$ cat config.mk
export PLATFORM = ihp-sg13g2
export DESIGN_NAME = icache_invalidate_ctrl
export DESIGN_NICKNAME = d
export VERILOG_FILES = /design/src/rtl/icache_pkg.sv /design/src/rtl/icache_invalidate_ctrl.sv
export SDC_FILE = /design/constraint.sdc
export NUM_CORES = 1
export LEC_CHECK = 0
export ABC_CLOCK_PERIOD_IN_PS = 1600
export BUFFER_PORTS_ARGS = -buffer_cell sg13g2_buf_1
export CAP_MARGIN = 20
export CORE_MARGIN = 20
export CORE_UTILIZATION = 46
export DETAILED_ROUTE_END_ITERATION = 6
export MAX_ROUTING_LAYER = Metal4
export PLACE_DENSITY = 0.95
export SLEW_MARGIN = 30
export SYNTH_ARGS = -nofsm -noshare
export SYNTH_HDL_FRONTEND = slang
export SYNTH_SLANG_ARGS = --single-unit
export TNS_END_PERCENT = 20
$ cat constraint.sdc
create_clock -name clock -period 1.6 [get_ports clock]
set_input_delay 0.16 -clock clock [delete_from_list [all_inputs] [get_ports clock]]
set_output_delay 0.16 -clock clock [all_outputs]
set_load 0.05 [all_outputs]
$ cat src/rtl/icache_pkg.sv
// Shared types and default geometry for the instruction-cache valid-RAM
// invalidate sequencer.
package icache_pkg;

    localparam int DEF_DATA_WIDTH_BITS       = 1;
    localparam int DEF_ADDR_WIDTH            = 6;
    localparam int DEF_INVALIDATE_WIDTH_BITS = 6;
    localparam int DEF_INVALIDATE_ADDR_WIDTH = 1;

    localparam int DW    = 2 ** DEF_DATA_WIDTH_BITS;
    localparam int IW    = 2 ** DEF_INVALIDATE_WIDTH_BITS;
    localparam int LSB_W = DEF_INVALIDATE_WIDTH_BITS - DEF_DATA_WIDTH_BITS;

    typedef enum logic [2:0] {
        IDLE   = 3'd0,
        FLUSH  = 3'd1,
        LREAD  = 3'd2,
        LWRITE = 3'd3,
        DONE   = 3'd4
    } state_e;

endpackage

$ cat src/rtl/icache_invalidate_ctrl.sv
// Drives the invalidate port of the icache valid-bit RAM: full-row sweep for
// fence.i, or read-modify-write of one row to clear selected way bits.
module icache_invalidate_ctrl
    import icache_pkg::*;
#(
    parameter int DATA_WIDTH_BITS       = DEF_DATA_WIDTH_BITS,
    parameter int ADDR_WIDTH            = DEF_ADDR_WIDTH,
    parameter int INVALIDATE_WIDTH_BITS = DEF_INVALIDATE_WIDTH_BITS,
    parameter int INVALIDATE_ADDR_WIDTH = DEF_INVALIDATE_ADDR_WIDTH
) (
    input  logic                                  clock,
    input  logic                                  reset,
    input  logic                                  req_valid,
    output logic                                  req_ready,
    input  logic                                  req_flush,
    input  logic [ADDR_WIDTH-1:0]                 req_addr,
    input  logic [2**DATA_WIDTH_BITS-1:0]         req_mask,
    output logic                                  done,
    output logic                                  busy,
    output logic                                  ien,
    output logic                                  invalidate,
    output logic [INVALIDATE_ADDR_WIDTH-1:0]      iaddr,
    output logic [2**INVALIDATE_WIDTH_BITS-1:0]   idata,
    input  logic [2**INVALIDATE_WIDTH_BITS-1:0]   dummy_data
);

    localparam int M_DW  = 2 ** DATA_WIDTH_BITS;
    localparam int M_IW  = 2 ** INVALIDATE_WIDTH_BITS;
    localparam int IAW   = INVALIDATE_ADDR_WIDTH;
    localparam int M_LSB = ADDR_WIDTH - INVALIDATE_ADDR_WIDTH;

    state_e                       state_r;
    state_e                       state_nxt_s;
    logic [IAW-1:0]               count_r;
    logic [ADDR_WIDTH-1:0]        cmd_addr_r;
    logic [M_DW-1:0]              cmd_mask_r;
    logic                         accept_s;
    logic [IAW-1:0]               row_s;
    logic [M_LSB-1:0]             lsb_s;
    logic [INVALIDATE_WIDTH_BITS-1:0] shamt_s;
    logic [M_IW-1:0]              clear_s;

    assign req_ready = (state_r == IDLE) && !reset;
    assign busy      = (state_r != IDLE);
    assign accept_s  = req_valid && req_ready;

    // Row/bit position of the latched line; a line's DW way bits sit at lsb*DW.
    assign row_s   = cmd_addr_r[ADDR_WIDTH-1 -: IAW];
    assign lsb_s   = cmd_addr_r[M_LSB-1:0];
    assign shamt_s = {lsb_s, {DATA_WIDTH_BITS{1'b0}}};
    assign clear_s = {{(M_IW-M_DW){1'b0}}, cmd_mask_r} << shamt_s;

    // State, flush row counter and latched command.
    always_ff @(posedge clock) begin
        if (reset) begin
            state_r    <= IDLE;
            count_r    <= {IAW{1'b0}};
            cmd_addr_r <= {ADDR_WIDTH{1'b0}};
            cmd_mask_r <= {M_DW{1'b0}};
        end else begin
            state_r <= state_nxt_s;
            if (accept_s) begin
                cmd_addr_r <= req_addr;
                cmd_mask_r <= req_mask;
            end
            if (accept_s && req_flush) begin
                count_r <= {IAW{1'b0}};
            end else if (state_r == FLUSH) begin
                count_r <= count_r + IAW'(1);
            end
        end
    end

    // Next state and invalidate-port decode from registered state.
    always_comb begin
        state_nxt_s = state_r;
        done        = 1'b0;
        ien         = 1'b0;
        invalidate  = 1'b0;
        iaddr       = {IAW{1'b0}};
        idata       = {M_IW{1'b0}};
        case (state_r)
            IDLE: begin
                if (accept_s) begin
                    if (req_flush) begin
                        state_nxt_s = FLUSH;
                    end else begin
                        state_nxt_s = LREAD;
                    end
                end else begin
                    state_nxt_s = IDLE;
                end
            end
            FLUSH: begin
                ien        = 1'b1;
                invalidate = 1'b1;
                iaddr      = count_r;
                if (count_r == {IAW{1'b1}}) begin
                    state_nxt_s = DONE;
                end else begin
                    state_nxt_s = FLUSH;
                end
            end
            LREAD: begin
                ien         = 1'b1;
                iaddr       = row_s;
                state_nxt_s = LWRITE;
            end
            LWRITE: begin
                ien         = 1'b1;
                invalidate  = 1'b1;
                iaddr       = row_s;
                idata       = dummy_data & ~clear_s;
                state_nxt_s = DONE;
            end
            DONE: begin
                done        = 1'b1;
                state_nxt_s = IDLE;
            end
            default: begin
                state_nxt_s = IDLE;
            end
        endcase
    end

endmodule

Yosys cells after proc, flatten, opt, wreduce, memory -nomap -nowiden. Index checks and enable logic that the tools add are counted. W data, S select, Z words.

Logic and storage cells: 31. Output and inout bits: 70. Flip-flop bits (word level): 12. Input bits: 76.

Add/sub/neg operators: 1. Bitwise operators: 2. Shift operators: 1. Mux-type cells: 9. Reduce and logical (&&, ||, !) cells: 10. Eq/ne operators: 4.

Operators with widths (count): $and A64 B64 Y64 (1); $mux W64 (1); $not A64 Y64 (1); $shl A2 B6 Y64 (1); $pmux W3 S4 (1); $eq A3 B2 Y1 const B (2); $mux W3 (2); $reduce_or A2 Y1 (3); $eq A3 B1 Y1 const B (1); $eq A3 B3 Y1 const B (1); $logic_and A1 B1 Y1 (3); $logic_not A3 Y1 (1); $mux W1 (3); $reduce_bool A3 Y1 (1); $reduce_or A3 Y1 (1); $mux W2 (1); $pmux W1 S2 (1); $add A1 B1 Y1 const B (1); $logic_not A1 Y1 (1).

Depth between registers and ports, before layout.
Word-level depth: 5. Gate-level depth with buffers: 6. Depth with buffers taken out: 4.

Worst setup path after synthesis. No wires, ideal clock.

Path kind: flip-flop to flip-flop. From: register state_r[0]. To: register cmd_addr_r[4]. Path buffers: 1. Arrival: 1.121 ns. Clock period less this slack: 1.243 ns. Stages on the path, launching flop included: 5. Path slack: 0.357 ns. Library setup time: 0.122 ns. Required time: 1.478 ns. Cells stage by stage: dfrbpq_1 -> nor4_2 -> and2_1 -> buf_8 -> mux2_1.

Word-level cells in the longest chain between the ends: 3.

Ends and longest elaborated chain: start: declaration (line icache_invalidate_ctrl.sv:32) `state_e state_r;`; start signal: assignment (line icache_invalidate_ctrl.sv:61) `state_r <= state_nxt_s;`; $logic_not A3 Y1 (line icache_invalidate_ctrl.sv:43) `assign req_ready = (state_r == IDLE) && !reset;`; $logic_and A1 B1 Y1 (line icache_invalidate_ctrl.sv:43); via req_ready (line icache_invalidate_ctrl.sv:14) `output logic req_ready,`; $logic_and A1 B1 Y1 (line icache_invalidate_ctrl.sv:45) `assign accept_s = req_valid && req_ready;`; end signal: assignment (line icache_invalidate_ctrl.sv:58) `cmd_addr_r <= {ADDR_WIDTH{1'b0}};`; end signal: assignment (line icache_invalidate_ctrl.sv:63) `cmd_addr_r <= req_addr;`; end: declaration (line icache_invalidate_ctrl.sv:35) `logic [ADDR_WIDTH-1:0] cmd_addr_r;`.

The timed path passes the listed nets, and every way through them passes these cells. A chain may end at the register's enable or synchronous reset.

Worst setup path after layout.
From: register state_r[2]. To: output port idata[17].

Word-level cells in the longest chain between the ends: 2.

Ends and longest elaborated chain: $eq A3 B2 Y1 (line icache_invalidate_ctrl.sv:82) `case (state_r)`; $mux W64 (line icache_invalidate_ctrl.sv:82); end: declaration (line icache_invalidate_ctrl.sv:23) `output logic [2**INVALIDATE_WIDTH_BITS-1:0] idata,`.

Every way passes these cells.

==> summary.md <==
| Metric | Value |
|---|---|
| Worst r2r src | state_r[1] |
| Reg2Reg Depth | 5 |
| Yosys warning total | 1 |
| N_taps | 0 |
| Final HPWL DP | 9299 um |
| GR Layer Usage Metal4 | 0.004423 |
| I/O pins | 146 |
| Initial DRT Pass Iterations | 4 |
| Hold Fails Final Rpt | 0 |
| Min-delay worst type | input port to register |
| Die H | 119.2 um |
| Largest net degree at the start of global routing | 9 |
| Distinct cells, synth | 28 |
| Pins Over Slew Limit | 0 |
| Routed Antenna Nets | 0 |
| DRT iter0 DRCs | 163 |
| Final period utilization | 0.9390 |
| Worst-margin pin slew | 0.3024 ns |
| H-tree depth | 1 |
| Max-Cap Viols | 0 |
| Diodes inserted | 0 |
| Normalized max-slew margin | 0.8794 |
| CP Max Fanout | 8 |
| CTS Buf Count | 3 |
| Layout Skew | 0.002607 ns |
| Port Buffers | 145 |
| Metal3 Resource Use GR | 0.1603 |
| Sequential fraction of the synthesis area | 0.2038 |
| Cell Area, Placed | 0.004318 mm2 |
| R2R Path End | cmd_mask_r[1] |
| Number of vias per cell | 5.711 |
| Root Buffer Master | buf_4 |
| Minimum clock period after layout | 1.502 ns |
| Worst skew pair latency | 0.17 ns |
| Finished Cell Area | 0.004382 mm2 |
| Vias in the first global route | 2169 |
| Hold WS | 0.1715 ns |
| Die span in x | 119.2 um |
| CTS Buffer Depth | 2 |
| Top cells by area, synth | dfrbpq_1, and3_1, nand3_1 |
| First-pass GRT wire length | 15280 um |
| List of most frequent post-synthesis cells | nand3_1, and3_1, a21oi_1, dfrbpq_1, buf_1 |
| Synthesis-to-layout area growth | 51.89% |
| Hold-critical path depth | 2 |
| R2r setup slk | 0.36 ns |
| WL per Instance | 26.32 um |
| Nets | 472 |
| Worst path required time | 1.44 ns |
| Peak supply drop | 0.002686 V |
| LEAKAGE | 0.1281 uW |
| # clock sinks | 12 |
| Mean area per synthesized cell | 12.65 um2 |
| Syn Inst Count | 228 |
| Total power | 938.7 uW |
| Fmax | 665.6 MHz |
| Final wirelength | 10370 um |
| Hold-fix buffers at CTS | 0 |
| Hold Path Sink | count_r |
| Share of the synthesized area in the top cell type | 0.2038 |
| Count of state elements after synthesis | 12 |
| Crit-path max cell delay | 0.25 ns |
| Startpoint type of the worst setup path | register |
| Most numerous cell in the Yosys netlist | nand3_1 |
| Drt drc | 0 |
| Mapped cell area | 0.002885 mm2 |
| Crit. End Element | output pin |
| Initial Util | 0.4848 |
| Die area | 0.01421 mm2 |
| Antenna violations before repair | 0 |
| Crit-path slowest cell | dfrbpq_1 |
| GRT Metal2 Usage | 0.2327 |
| Core region area | 0.005951 mm2 |
| Critical path arrival | 1.34 ns |
| CP Class | register to output pin |
| Top FF cell, synth | dfrbpq_1 |
| Dpl ws | 0.2242 ns |
| Tot GR Track Use | 0.1353 |
| CTS tree | built |
| Clock-pin slew on the worst setup and hold paths | 0.04 ns |
| Setup WS post-layout | 0.09753 ns |
| Row cnt | 20 |
| Grt total ovfl | 0 |
| CP cell instances | nand2b_2 > inv_4 > and2_2 > buf_2 > buf_1 > and3_1 > buf_8 |
| GP Congestion | 0.7746 |
| Status | complete, no violations |
| Power density over the cells | 214.2 mW/mm2 |
| Post-synth top area cell | dfrbpq_1 |
| GR peak layer | Metal2 |
| Layout cell share with drive strength beyond 1 | 0.09391 |
| Via count | 2250 |
| Max-fanout violation count | 0 |
| Setup violators final | 0 |
| HP Start | req_flush |
[critical path: cells and delay by family (launching register included)]
family	cells	cell delay [ns]
buf+inv	4	0.41
simple gates	3	0.50
flops	1	0.25
[registers in the layout, summed over array words and instances (netlist names)]
| name | flops |
|---|---|
| cmd_addr_r | 6 |
| cmd_mask_r | 2 |
| count_r | 1 |
| state_r | 3 |
[power breakdown]
group          switching, uW  internal [uW]
Clock                   62.6           69.0
Combinational            218            126
Sequential              24.1            439
[cell families after synthesis]
family	Yosys count	share of synthesized area
buf+inv	29	0.1157
compound gates	29	0.09497
simple gates	149	0.5327
mux	8	0.05031
flops	12	0.2038
other cells	1	0.002516
[per-layer routing]
metal | share of wire | wire length, um
Metal5 | 0 | 0
Metal3 | 0.49 | 5052
Metal2 | 0.46 | 4796
Metal4 | 0.050 | 523
[timing repair]
| action | 4_1_cts | 5_1_grt |
|---|---|---|
| endpoints found under the setup margin | 0 | 37 |
| setup buffers | 0 | 2 |
| resized for setup | 0 | 3 |
[cell usage in the layout, fill, tap and decap left out, types with 2 or more instances in the layout]
cell        n
buf_8      24
nand2_1     9
buf_1     150
nand4_1     4
and3_1     42
buf_2       2
nand3_1    52
nor2b_1     9
dfrbpq_1   12
inv_1       4
and2_1      6
nor3_1      6
and4_1      2
a21oi_1    26
nor2_1      7
tiehi      12
mux2_1      8
or3_1       2
a221oi_1    2
nor2b_2     3
buf_4       3
[how the worst max path moves through the flow]
stage	startpoint	end	slack [ns]	cells after the start
floorplan	state_r[0]	cmd_addr_r[4]	0.36	4
CTS	state_r[2]	idata[17]	0.03	7
finish	state_r[2]	idata[17]	0.1	7
detailed placement	state_r[2]	idata[17]	0.22	7
global placement	state_r[2]	idata[19]	0.31	7
global route	state_r[2]	idata[17]	-0.003	7
[cell type report]
type / instances / area, um2
clock buffers: 3 / 43.55
fillers: 306 / 1569
inverters: 5 / 32.66
multi-input cells: 186 / 1958
flip-flops and latches: 12 / 587.9
tie cells: 12 / 87.09
repair buffers: 176 / 1673
[metrics by stage]
stage / TNS, ns / util / instances
after floorplan: 0 / - / 239
after global placement: 0 / 0.7256 / 389
after detailed placement: 0 / 0.7256 / 389
after CTS: 0 / 0.7329 / 392
after global routing: -0.004793 / 0.7363 / 394
final: 0 / 0.7363 / 394
Power figures use the tool's default switching activity.
